--- src/rtl/bus_pkg.sv ---
// bus_pkg: definitions shared by every responder on the simple CE/WE bus.
// Holds the word offsets for the timer register map, the CTRL and STATUS bit
// positions, the access-size (HB) encodings, and helpers that turn an access
// size plus address into byte enables and merge write data into a register.
package bus_pkg;

    // Word offsets, taken from address bits [4:2].
    localparam logic [2:0] OFF_CTRL     = 3'd0;
    localparam logic [2:0] OFF_PRESCALE = 3'd1;
    localparam logic [2:0] OFF_COUNT    = 3'd2;
    localparam logic [2:0] OFF_COMPARE  = 3'd3;
    localparam logic [2:0] OFF_STATUS   = 3'd4;

    // CTRL bit positions.
    localparam int CTRL_EN_BIT          = 0;
    localparam int CTRL_AUTO_RELOAD_BIT = 1;
    localparam int CTRL_IRQ_EN_BIT      = 2;
    localparam int CTRL_WIDTH           = 3;

    // STATUS bit positions.
    localparam int STATUS_MATCH_BIT = 0;

    // Access size encodings carried on the HB field.
    typedef enum logic [1:0] {
        HB_BYTE     = 2'b00,
        HB_HALF     = 2'b01,
        HB_WORD     = 2'b10,
        HB_WORD_ALT = 2'b11   // decoded exactly like HB_WORD
    } bus_hb_e;

    // Byte enables for an access of size hb at byte offset addr_lo.
    function automatic logic [3:0] byte_enables(input logic [1:0] hb,
                                                input logic [1:0] addr_lo);
        logic [3:0] be;
        case (hb)
            HB_BYTE: be = 4'b0001 << addr_lo;
            HB_HALF: be = addr_lo[1] ? 4'b1100 : 4'b0011;
            default: be = 4'b1111;
        endcase
        return be;
    endfunction

    // Replace the enabled byte lanes of old_word with the matching lanes of wdata.
    function automatic logic [31:0] merge_lanes(input logic [31:0] old_word,
                                                input logic [31:0] wdata,
                                                input logic [3:0]  be);
        logic [31:0] m;
        for (int i = 0; i < 4; i++) begin
            m[8*i +: 8] = be[i] ? wdata[8*i +: 8] : old_word[8*i +: 8];
        end
        return m;
    endfunction

endpackage

--- src/rtl/timer_prescaler.sv ---
// timer_prescaler: divides the clock by (limit + 1) while enabled.
// Ports:
//   clk     - clock, all state changes on the rising edge
//   rst_n   - asynchronous active-low reset
//   en      - count enable; when low the counter is held at 0
//   restart - forces the counter back to 0 (used when the divisor is rewritten)
//   limit   - terminal value; the counter runs 0..limit
//   tick    - high for one cycle each time the counter sits at limit while enabled
module timer_prescaler (
    input  logic        clk,
    input  logic        rst_n,
    input  logic        en,
    input  logic        restart,
    input  logic [15:0] limit,
    output logic        tick
);

    logic [15:0] cnt;

    // tick is combinational so the consumer acts on it in the same cycle the
    // counter reaches limit; a limit of 0 therefore ticks every enabled cycle.
    assign tick = en && (cnt == limit);

    always_ff @(posedge clk or negedge rst_n) begin
        if (!rst_n) begin
            cnt <= '0;
        end else if (!en || restart || tick) begin
            cnt <= '0;
        end else begin
            cnt <= cnt + 16'd1;
        end
    end

endmodule

--- src/rtl/bus_timer.sv ---
// bus_timer: memory-mapped 32-bit timer with prescaler, compare match and IRQ.
// Register map (word offset = i_BUS_ADDR[4:2]):
//   0 CTRL     bit0 EN, bit1 AUTO_RELOAD, bit2 IRQ_EN
//   1 PRESCALE [15:0] clock divisor minus one
//   2 COUNT    32-bit counter, advanced on each prescaler tick
//   3 COMPARE  32-bit match value (resets to all ones)
//   4 STATUS   bit0 MATCH, sticky, write 1 to clear
//   5..7       read 0, writes ignored
// Ports:
//   i_clk, i_rst_n   - clock and asynchronous active-low reset
//   i_BUS_CE         - an access is presented this cycle
//   i_BUS_WE         - 1 write, 0 read
//   i_BUS_ADDR       - byte address, bits [4:0] decoded
//   i_BUS_WDATA      - write data in natural byte lanes
//   i_BUS_HB         - access size (byte, halfword, word)
//   o_BUS_RDATA      - registered read data
//   o_IRQ            - registered level interrupt, MATCH & IRQ_EN
//
// Bus access semantics: a transfer is presented and accepted in every cycle
// where i_BUS_CE=1; the responder has no wait states, so it is always ready.
// A write takes effect at the clock edge that ends the cycle. A read returns
// the full aligned word on o_BUS_RDATA after that edge and the value holds
// until the next read. With i_BUS_CE=0 the bus inputs are ignored.
module bus_timer
    import bus_pkg::*;
#(
    parameter int BASE_SLOT = 0
) (
    input  logic        i_clk,
    input  logic        i_rst_n,
    input  logic        i_BUS_CE,
    input  logic        i_BUS_WE,
    input  logic [31:0] i_BUS_ADDR,
    input  logic [31:0] i_BUS_WDATA,
    input  logic [1:0]  i_BUS_HB,
    output logic [31:0] o_BUS_RDATA,
    output logic        o_IRQ
);

    // BASE_SLOT only records which chip-enable line selects this block.
    localparam int unused_base_slot = BASE_SLOT;

    logic                  unused_addr_hi;
    assign unused_addr_hi = ^i_BUS_ADDR[31:5];

    logic [CTRL_WIDTH-1:0] ctrl;
    logic [15:0]           prescale;
    logic [31:0]           count;
    logic [31:0]           compare;
    logic                  match;
    logic                  tick;

    logic [2:0]  offset;
    logic        wr_en;
    logic        rd_en;
    logic        wr_ctrl;
    logic        wr_prescale;
    logic        wr_count;
    logic        wr_compare;
    logic        wr_status;
    logic [3:0]  be;
    logic [31:0] cur_word;
    logic [31:0] wr_word;
    logic        match_evt;
    logic        match_clr;

    assign offset      = i_BUS_ADDR[4:2];
    assign wr_en       = i_BUS_CE && i_BUS_WE;
    assign rd_en       = i_BUS_CE && !i_BUS_WE;
    assign wr_ctrl     = wr_en && (offset == OFF_CTRL);
    assign wr_prescale = wr_en && (offset == OFF_PRESCALE);
    assign wr_count    = wr_en && (offset == OFF_COUNT);
    assign wr_compare  = wr_en && (offset == OFF_COMPARE);
    assign wr_status   = wr_en && (offset == OFF_STATUS);
    assign be          = byte_enables(i_BUS_HB, i_BUS_ADDR[1:0]);

    // Current contents of the addressed register; feeds both the read path
    // and the byte-lane merge for writes.
    always_comb begin
        cur_word = '0;
        case (offset)
            OFF_CTRL:     cur_word = {{(32-CTRL_WIDTH){1'b0}}, ctrl};
            OFF_PRESCALE: cur_word = {16'd0, prescale};
            OFF_COUNT:    cur_word = count;
            OFF_COMPARE:  cur_word = compare;
            OFF_STATUS:   cur_word[STATUS_MATCH_BIT] = match;
            default:      cur_word = '0;
        endcase
    end

    assign wr_word = merge_lanes(cur_word, i_BUS_WDATA, be);

    // The match comparison uses COUNT as it stands before this edge.
    assign match_evt = tick && (count == compare);
    // MATCH sits in byte lane 0, so only accesses that enable lane 0 clear it.
    assign match_clr = wr_status && be[0] && i_BUS_WDATA[STATUS_MATCH_BIT];

    timer_prescaler u_prescaler (
        .clk     (i_clk),
        .rst_n   (i_rst_n),
        .en      (ctrl[CTRL_EN_BIT]),
        .restart (wr_prescale),
        .limit   (prescale),
        .tick    (tick)
    );

    // Configuration registers.
    always_ff @(posedge i_clk or negedge i_rst_n) begin
        if (!i_rst_n) begin
            ctrl     <= '0;
            prescale <= '0;
            compare  <= 32'hFFFF_FFFF;
        end else begin
            if (wr_ctrl) begin
                ctrl <= wr_word[CTRL_WIDTH-1:0];
            end
            if (wr_prescale) begin
                prescale <= wr_word[15:0];
            end
            if (wr_compare) begin
                compare <= wr_word;
            end
        end
    end

    // COUNT: a bus write wins over a tick in the same cycle.
    always_ff @(posedge i_clk or negedge i_rst_n) begin
        if (!i_rst_n) begin
            count <= '0;
        end else if (wr_count) begin
            count <= wr_word;
        end else if (tick) begin
            if (match_evt && ctrl[CTRL_AUTO_RELOAD_BIT]) begin
                count <= '0;
            end else begin
                count <= count + 32'd1;
            end
        end
    end

    // MATCH: a hardware set wins over a simultaneous write-1-to-clear.
    always_ff @(posedge i_clk or negedge i_rst_n) begin
        if (!i_rst_n) begin
            match <= 1'b0;
        end else if (match_evt) begin
            match <= 1'b1;
        end else if (match_clr) begin
            match <= 1'b0;
        end
    end

    // Registered outputs.
    always_ff @(posedge i_clk or negedge i_rst_n) begin
        if (!i_rst_n) begin
            o_BUS_RDATA <= '0;
            o_IRQ       <= 1'b0;
        end else begin
            if (rd_en) begin
                o_BUS_RDATA <= cur_word;
            end
            o_IRQ <= match && ctrl[CTRL_IRQ_EN_BIT];
        end
    end

endmodule

--- config.mk ---
export PLATFORM = asap7
export DESIGN_NAME = bus_timer
export DESIGN_NICKNAME = d
export VERILOG_FILES = /design/src/rtl/bus_pkg.sv /design/src/rtl/timer_prescaler.sv /design/src/rtl/bus_timer.sv
export SDC_FILE = /design/constraint.sdc
export NUM_CORES = 1
export LEC_CHECK = 0
export ABC_AREA = 1
export ABC_CLOCK_PERIOD_IN_PS = 500
export BUFFER_PORTS_ARGS = -buffer_cell BUFx2_ASAP7_75t_R
export CAP_MARGIN = 20
export CELL_PAD_IN_SITES_DETAIL_PLACEMENT = 1
export CELL_PAD_IN_SITES_GLOBAL_PLACEMENT = 2
export CORE_UTILIZATION = 36
export CORNER = WC
export CTS_CLUSTER_DIAMETER = 20
export DETAILED_ROUTE_END_ITERATION = 7
export PLACE_DENSITY = 0.78
export SLEW_MARGIN = 0
export SYNTH_ARGS = -nofsm -noshare
export SYNTH_HDL_FRONTEND = slang
export SYNTH_SLANG_ARGS = --single-unit
--- constraint.sdc ---
# times in ps, capacitances in fF
create_clock -name i_clk -period 500 [get_ports i_clk]
set_clock_uncertainty 10 [all_clocks]
set_input_delay 0 -clock i_clk [delete_from_list [all_inputs] [get_ports i_clk]]
set_output_delay 0 -clock i_clk [all_outputs]
set_load 5 [all_outputs]
==> qor.txt, run 1 <==
post-synth top area share - 0.364
Comb pwr share - 0.369
DRT iter0 DRCs - 133
worst path required time - 581 ps
Inserted Clock Buffers - 17
Slew @ Worst Pin - 220 ps
final core utilization - 0.438
Psw - 0.303 mW
die area - 467 sq um
Area Overhead vs Synth - 20.4%
dpl cell area - 153 sq um
Final min period - 484 ps
FP Rows - 72
fin nets - 1468
total power - 0.864 mW
Rel. slew slack - 0.313
routed length per instance - 2.04 um
final WL - 3.18 mm
synthesized cell area - 138 sq um
Cells after DPL - 1406
Synth area leader - DFFASRHQNx1
Max Cap Viol - 0
vias per inst - 6.38
post-synthesis cell count - 1046
vias in the first global route - 9680
Startpoint Class - flip-flop
Synth Register Bits - 133
Min Hold Slack - 3.54 ps
Clock transition at path regs - 24 ps
Post-Place Worst Slack - 21.7 ps
Critical Path AT - 565 ps
peak fanout along the critical path - 12
number of remaining DRC errors - 0
drt first pass iters - 3
Avg Inst Size Synth - 0.132 sq um
number of nets still failing antenna checks after routing - 0
Final period util - 0.967
Clock power frac - 0.288
status - finished, final reports clean
most frequent cells in the layout - BUFx2 (230), NAND2x1 (161), INVx1 (152), DFFASRHQNx1 (133), TIEHIx1 (133)
pin count of the biggest net entering global routing - 51
Layout Cells excl Fill - 1553
design area - 167 sq um
Worst Setup End Kind - flip-flop
Sw Ratio - 0.351
clock latency on the worst-skew pair - 128 ps
post-route setup TNS - 0 ps
Unique masters post-synth - 41
root buffer cell - BUFx4
GR Util All Layers - 0.0854
CTS Buffer Depth - 2
pwr dens - 5190 nW/um^2
Num Clock Sinks - 133
Pleak - 1630 nW
Final Wtd Congestion - 0.549
Initial Util - 0.364
Seq pwr share - 0.343
first-pass GRT wire length - 4.95 mm
Synth area leaders - DFFASRHQNx1 (36%), NAND2x1 (10%), NOR2x1 (7.7%), OA21x2 (5.2%), INVx1 (4.8%)
maximum VDD drop - 0.00192 V
final setup fails - 0
Seq/Total Area, Yosys - 0.364
DP Wirelength - 2.31 mm
vias - 9907
WS Path Type - reg2reg
Fmax - 2070 MHz
Die H - 21.6 um
PnR worst setup slack - 16.3 ps
most common cell after layout, fill and taps aside - BUFx2
count of input and output buffers - 75
# fillers - 2572
final hold viol count - 0
Slew Limit Fails - 0
# IOs - 103
Core Box Area - 380 sq um
share of layout cells above drive strength 1 - 0.329
htree depth - 4
Die W - 21.6 um
synth warn - 1
CTS tree - done
internal cell power - 0.559 mW
remaining global-route overflow - 0
n_diodes - 0
min-delay worst type - in2async
RSZ-0062 raised after global routing - no
critical path, stage by stage, from the launching register on:
cell and delay [ps]:
DFFASRHQNx1 115, XNOR2x2 70, NAND2x1 25, NOR2x1 21, NAND2x1 19, NOR2x1 34
NAND3x2 39, BUFx5 66, NAND3x1 23, OAI21x1 19
final cells by class:
type | count | area, sq um | share of cell area
Timing Repair Buffer | 242 | 18.5 | 0.111
Inverter | 158 | 7.04 | 0.0423
Tie cell | 133 | 5.82 | 0.0349
Sequential cell | 133 | 50.4 | 0.303
Tap cell | 144 | 4.20 | 0.0252
Clock buffer | 28 | 4.77 | 0.0286
Multi-Input combinational cell | 713 | 75.7 | 0.454
Clock inverter | 2 | 0.146 | 0.000875
sequential cells by signal (all words and copies together) (netlist names):
| signal | flops |
|---|---|
| u_prescaler.cnt | 16 |
| prescale | 16 |
| ctrl | 3 |
| match | 1 |
| compare | 32 |
| o_IRQ | 1 |
| count | 32 |
| o_BUS_RDATA | 32 |
layer usage:
metal | global-route usage | vias to the layer above | wire, um
M7 | 0 | - | 0
M6 | 0 | 0 | 0
M5 | 0.0163 | 0 | 60
M4 | 0.0189 | 65 | 150
M3 | 0.186 | 316 | 1670
M2 | 0.192 | 5686 | 1300
M1 | - | 3840 | -
what timing repair did:
action | 4_1_cts | 5_1_grt
setup buffers | 0 | 0
hold buffers | 113 | 3
endpoints found under the setup margin | 0 | 18
hold endpoints to repair | 222 | 3
path summary, 6_finish.rpt:
kind | slack, ps | cells past startpoint | startpoint | end
setup / recovery | 16 | 9 | count[5] | count[25]
hold / removal | 4 | 7 | i_rst_n | ctrl[1]
setup reg to reg | 16 | 9 | count[5] | count[25]
hold reg to reg | 81 | 1 | ctrl[2] | o_IRQ
max in group asynchronous | 351 | 7 | i_rst_n | compare[1]
min in group i_clk | 5 | 6 | i_BUS_ADDR[3] | o_BUS_RDATA[0]
power groups by stage:
stage / sequential (mW) / clock [mW] / combinational (mW)
3_5_place_dp: 0.301 / 0 / 0.306
2_1_floorplan: 0.299 / 0 / 0.253
4_1_cts: 0.297 / 0.252 / 0.320
5_1_grt: 0.300 / 0.261 / 0.336
6_report: 0.296 / 0.249 / 0.319
3_3_place_gp: 0.300 / 0 / 0.303
cell usage after synthesis:
master and n:
NAND2x1 161, INVx1 153, DFFASRHQNx1 133, NOR2x1 122, OA21x2 71, OAI21x1 52
AOI21x1 45, AO21x1 40, AND3x1 39, AND2x2 38, XNOR2x2 31, XOR2x2 28
NAND3x1 18, AOI22x1 16, BUFx2 15, BUFx3 9, BUFx6f 8, BUFx12f 7
OR3x1 7, NOR3x1 6, XOR2x1 6, NAND2x2 5, AND4x1 4, INVx2 4
AO22x1 3, NOR2x2 3, XNOR2x1 3, AND3x4 2, AO21x2 2, BUFx4f 2
OAI22x1 2, OR2x2 2, AND2x4 1, AND5x1 1, AOI211x1 1, BUFx8 1
INVx5 1, NAND3x2 1, NOR3x2 1, OR4x1 1, TIEHIx1 1
cell families after synthesis:
family,synth area share
buffers and inverters,0.0891
AND/OR/NAND/NOR,0.282
AO/OA/AOI/OAI,0.184
XOR/XNOR,0.0798
other,0.000316
flip-flops,0.364
(Power assumes the default switching activity.)
==> run 2, diff against run 1 <==
ABC_CLOCK_PERIOD_IN_PS = 620   (was 500)
clock period = 620 ps   (was 500 ps; I/O delays follow)
==> run 2 against run 1 <==
  * Setup slack improved by 68 ps
  * First-iteration DRC count rose by 23%
  * Total power fell by 19%
  * Critical path depth did not move
  * Sequential share of layout area rose by 0.45 points
  * Final area fell by 1.5%
  * Largest power group unchanged
==> qor.txt, run 2 (synthesis results as in run 1) <==
status - finished, final reports clean
vias in the first global route - 9798 (+1.2%)
remaining global-route overflow - 0 (unchanged)
Inserted Clock Buffers - 17 (unchanged)
grt M4 use - 0.0184 (-0.000506)
Top Usage Layer GRT - M3
min-delay worst type - in2reg
Die H - 21.6 um (unchanged)
PnR worst setup slack - 83.8 ps (+67.5 ps)
worst path required time - 698 ps (+117 ps)
Num Clock Sinks - 133 (unchanged)
routed length per instance - 2.04 um (-0.28%)
# Post-CTS Setup Buffers - 0 (unchanged)
Worst path slowest cell - DFFASRHQNx1
number of nets still failing antenna checks after routing - 0 (unchanged)
maximum VDD drop - 0.00156 V (-19%)
final hold viol count - 0 (unchanged)
Post-Place Worst Slack - 90.5 ps (+68.9 ps)
Final min period - 536 ps (+52.5 ps)
# IOs - 103 (unchanged)
Startpoint Class - flip-flop
Critical Path AT - 614 ps (+50 ps)
most frequent cells in the layout - BUFx2 (211), NAND2x1 (161), INVx1 (152), DFFASRHQNx1 (133), TIEHIx1 (133)
Slew @ Worst Pin - 258 ps (+37.7 ps)
GR Util All Layers - 0.0849 (-0.000437)
Area Overhead vs Synth - 18.7%
vias per inst - 6.42 (+0.62%)
Initial Util - 0.364 (unchanged)
Final Wtd Congestion - 0.556 (+1.3%)
CTS Buffer Depth - 2 (unchanged)
Max Cap Viol - 0 (unchanged)
FP Rows - 72 (unchanged)
pin count of the biggest net entering global routing - 65 (+27%)
post-route setup TNS - 0 ps (unchanged)
pwr dens - 4240 nW/um^2 (-18%)
Clock transition at path regs - 22 ps (-2 ps)
Core Box Area - 380 sq um (unchanged)
most common cell after layout, fill and taps aside - BUFx2
Buf/Inv on CP - 1 (unchanged)
die area - 467 sq um (unchanged)
Die W - 21.6 um (unchanged)
final core utilization - 0.432 (-0.00637)
cts-stage hold buffer count - 118 (+4.4%)
CTS tree - done
DP Wirelength - 2.24 mm (-3.3%)
Slew Limit Fails - 0 (unchanged)
vias - 9782 (-1.3%)
WS Path Type - reg2reg
first-pass GRT wire length - 4.95 mm (-0.10%)
root buffer cell - BUFx4
top flop regs - compare: 32 flops, count: 32 flops, o_BUS_RDATA: 32 flops
final WL - 3.11 mm (-2.1%)
share of layout cells above drive strength 1 - 0.315 (-0.0141)
Min Hold Slack - 5.67 ps (+2.14 ps)
peak fanout along the critical path - 13 (+1)
total power - 0.695 mW (-19%)
drt first pass iters - 3 (unchanged)
count of input and output buffers - 75 (unchanged)
RSZ-0062 raised after global routing - no
Pleak - 1590 nW (-2.8%)
final setup fails - 0 (unchanged)
number of remaining DRC errors - 0 (unchanged)
DRT iter0 DRCs - 163 (+23%)
Fmax - 1870 MHz (-9.8%)
critical path cell sequence - XOR2x2 > NOR2x1 > NAND2x1 > NOR2x2 > NAND2x2 > OA21x2 > BUFx3 > AOI21x1 > OAI21x1
M2 Resource Use GR - 0.185 (-0.00753)
Crit path largest cell delay - 117 ps (+2 ps)
clock latency on the worst-skew pair - 129 ps (about the same)
n_diodes - 0 (unchanged)
M3 Resource Use GR - 0.186 (+0.000648)
Final period util - 0.865 (-0.103)
htree depth - 4 (unchanged)
fin nets - 1438 (-2.0%)
Worst Setup End Kind - flip-flop
Largest delay share family, worst path - compound AO/OA/AOI/OAI gates
Rel. slew slack - 0.195 (-0.118)
run 2: changes by cell type in the layout (fill, tap and decap cells not counted):
cell	delta
BUFx2	-19
BUFx3	-5
BUFx4f	-1
BUFx5	-1
BUFx6f	-1
INVx3	-1
NAND2x2	-1
run 2: cell type report:
class	instances	area [sq um]
clock buffers	30	5.04
clock inverters	1	0.0729
fillers	2521	216
inverters	158	7.04
multi-input cells	712	75.6
flip-flops and latches	133	50.4
well taps	144	4.20
tie cells	133	5.82
repair buffers	213	16.0
run 2: worst reg2reg max path, stage delays in order, from the launching register on:
cell and delay [ps]:
DFFASRHQNx1 117, XOR2x2 67, NOR2x1 18, NAND2x1 26
NOR2x2 26, NAND2x2 36, OA21x2 92, BUFx3 65
AOI21x1 24, OAI21x1 16
run 2: where the power goes:
group	internal [mW]	switching, mW	total (mW)	leakage, nW
registers	0.207	0.0370	0.244	296
clock network	0.128	0.0786	0.206	101
logic	0.117	0.127	0.245	1190
run 2: layer usage:
layer | routed length [um] | share of wire
M7 | 0 | 0
M6 | 0 | 0
M2 | 1240 | 0.40
M3 | 1650 | 0.53
M5 | 72 | 0.023
M4 | 146 | 0.047
run 2: worst paths after layout:
| check | start | to | slack, ps | depth (start not counted) |
|---|---|---|---|---|
| min in group asynchronous | i_rst_n | o_BUS_RDATA[1] | 18 | 8 |
| min | i_BUS_WDATA[10] | count[10] | 6 | 8 |
| max in group asynchronous | i_rst_n | compare[17] | 423 | 8 |
| min reg2reg | ctrl[2] | o_IRQ | 70 | 1 |
| max reg2reg | prescale[15] | count[6] | 84 | 9 |
| max | prescale[15] | count[6] | 84 | 9 |
run 2: stage by stage:
step                instances  instance area [sq um]
floorplan                1178                    144
global placement         1375                    150
detailed placement       1375                    150
CTS                      1524                    164
global route             1524                    164
finish                   1524                    164
==> run 3, diff against run 2 <==
REMOVE_ABC_BUFFERS = 1   (was not set)
==> run 3 against run 2 <==
  * Critical endpoint is now count[8]
  * Register-to-register slack better by 4 ps
  * Setup slack better by 3.5 ps
  * Final area down 0.29%
  * Final cell count down 0.13%
  * Fmax up 0.66%
  * Sequential power about the same
  * Wire length up 3.6%
==> qor.txt, run 3 (synthesis results as in run 1) <==
CTS tree - done
Final Wtd Congestion - 0.540 (-2.9%)
clock latency on the worst-skew pair - 129 ps (about the same)
PnR worst setup slack - 87.4 ps (+3.52 ps)
Largest delay share family, worst path - flip-flops
Pleak - 1570 nW (-0.92%)
Comb pwr share - 0.360 (+0.008)
root buffer cell - BUFx4
Clock power frac - 0.284 (-0.013)
FF/Latch Area - 50.4 sq um (unchanged)
Sw Ratio - 0.360 (+0.0121)
WS Path Type - reg2reg
most frequent cells in the layout - BUFx2 (204), NAND2x1 (161), INVx1 (152), DFFASRHQNx1 (133), TIEHIx1 (133)
status - finished, final reports clean
Worst Reg-to-Reg Cells - 9 (unchanged)
# Post-CTS Setup Buffers - 0 (unchanged)
Slew Limit Fails - 0 (unchanged)
vias - 9686 (-0.98%)
htree depth - 4 (unchanged)
Startpoint Class - flip-flop
top flop regs - compare: 32 flops, count: 32 flops, o_BUS_RDATA: 32 flops
first-pass GRT wire length - 5.02 mm (+1.4%)
Fmax - 1880 MHz (+0.66%)
number of remaining DRC errors - 0 (unchanged)
FP Rows - 72 (unchanged)
DRT iter0 DRCs - 126 (-23%)
routed length per instance - 2.11 um (+3.7%)
GR Util All Layers - 0.0867 (+0.00182)
Max Cap Viol - 0 (unchanged)
worst path required time - 697 ps (about the same)
remaining global-route overflow - 0 (unchanged)
Worst path slowest cell - DFFASRHQNx1
share of layout cells above drive strength 1 - 0.314 (-0.000994)
CTS Buffer Depth - 2 (unchanged)
Critical Path AT - 609 ps (-5 ps)
Core Box Area - 380 sq um (unchanged)
Post-Place Worst Slack - 95.7 ps (+5.19 ps)
Rel. slew slack - 0.327 (+0.132)
pin count of the biggest net entering global routing - 65 (unchanged)
Slew @ Worst Pin - 215 ps (-42.3 ps)
final WL - 3.22 mm (+3.6%)
Psw - 0.246 mW (+1.7%)
Area Overhead vs Synth - 18.3%
most common cell after layout, fill and taps aside - BUFx2
final setup fails - 0 (unchanged)
final hold viol count - 0 (unchanged)
Multi-input gate area - 75.6 sq um (unchanged)
Worst path depth - 9 (unchanged)
fin nets - 1436 (-0.14%)
pwr dens - 4180 nW/um^2 (-1.4%)
Final min period - 533 ps (-3.52 ps)
maximum VDD drop - 0.00139 V (-11%)
Seq pwr share - 0.356 (+0.005)
peak fanout along the critical path - 32 (+19)
Hold Crit Depth - 8 (unchanged)
Worst Setup End Kind - flip-flop
# fillers - 2515 (-0.24%)
Clock transition at path regs - 24 ps (+2 ps)
vias in the first global route - 9501 (-3.0%)
Inserted Clock Buffers - 17 (unchanged)
Die W - 21.6 um (unchanged)
count of input and output buffers - 75 (unchanged)
min-delay worst type - in2reg
DP Wirelength - 2.30 mm (+2.7%)
Crit path largest cell delay - 128 ps (+12 ps)
Num Clock Sinks - 133 (unchanged)
n_diodes - 0 (unchanged)
drt first pass iters - 3 (unchanged)
critical path cell sequence - XOR2x1 > NOR2x1 > NAND2x1 > NOR2x2 > NAND2x2 > OA21x2 > BUFx5 > AOI21x1 > OAI21x1
Buf/Inv on CP - 1 (unchanged)
vias per inst - 6.36 (-0.85%)
Cells after DPL - 1373 (-0.15%)
Die H - 21.6 um (unchanged)
die area - 467 sq um (unchanged)
internal cell power - 0.436 mW (-3.5%)
Final period util - 0.859 (-0.00568)
# IOs - 103 (unchanged)
RSZ-0062 raised after global routing - no
number of nets still failing antenna checks after routing - 0 (unchanged)
Initial Util - 0.364 (unchanged)
Layout Cells excl Fill - 1522 (-0.13%)
run 3: routing by layer:
| metal | part of all wire | wire (um) | global-route usage | vias to the layer above |
|---|---|---|---|---|
| M1 | - | - | - | 3779 |
| M2 | 0.40 | 1280 | 0.192 | 5565 |
| M3 | 0.54 | 1730 | 0.193 | 285 |
| M4 | 0.049 | 158 | 0.0196 | 57 |
| M5 | 0.016 | 51 | 0.0136 | 0 |
| M6 | 0 | 0 | 0 | 0 |
| M7 | 0 | 0 | 0 | - |
run 3: final timing paths:
kind	startpoint	endpoint	slack, ps
worst max-delay path	u_prescaler.cnt[11]	count[8]	87
worst min-delay path	i_BUS_WDATA[2]	count[2]	5
worst max register to register	u_prescaler.cnt[11]	count[8]	87
worst min register to register	ctrl[2]	o_IRQ	75
max in group asynchronous	i_rst_n	compare[7]	447
min in group asynchronous	i_rst_n	prescale[14]	9
run 3: power groups by stage:
stage          Sequential, mW  Combinational (mW)  Clock [mW]
2_1_floorplan           0.241               0.200           0
3_3_place_gp            0.246               0.234           0
3_5_place_dp            0.247               0.236           0
4_1_cts                 0.244               0.248       0.197
5_1_grt                 0.246               0.260       0.204
6_report                0.243               0.246       0.194
run 3: timing repair:
action / CTS / global route
endpoints found under the hold margin: 189 / 1
hold buffers: 117 / 1
setup endpoints to repair: 0 / 0
run 3: through the flow:
step | TNS, ps | utilization | hold WS [ps] | area, sq um | total power [mW]
after floorplan | -4510 | - | -52.8 | 139 | 0.441
after global placement | 0 | 0.395 | 25.1 | 150 | 0.480
after detailed placement | 0 | 0.395 | 23.8 | 150 | 0.483
after CTS | 0 | 0.431 | 1.37 | 164 | 0.689
after global routing | 0 | 0.431 | 1.48 | 164 | 0.710
final | 0 | 0.431 | 4.87 | 164 | 0.684
run 3: layout make-up:
cell class | instances | share of cell area
clock buffers | 24 | 0.0257
well taps | 144 | 0.0257
tie cells | 133 | 0.0355
repair buffers | 211 | 0.0969
flip-flops and latches | 133 | 0.308
inverters | 158 | 0.0430
clock inverters | 7 | 0.00347
multi-input cells | 712 | 0.462
run 3: worst register-to-register path: cells and delay by family, from the launching register on:
family | cells | stage delay [ps]
AO/OA/AOI/OAI | 3 | 112
AND/OR/NAND/NOR | 4 | 115
flip-flops | 1 | 128
XOR/XNOR | 1 | 51
buffers and inverters | 1 | 76
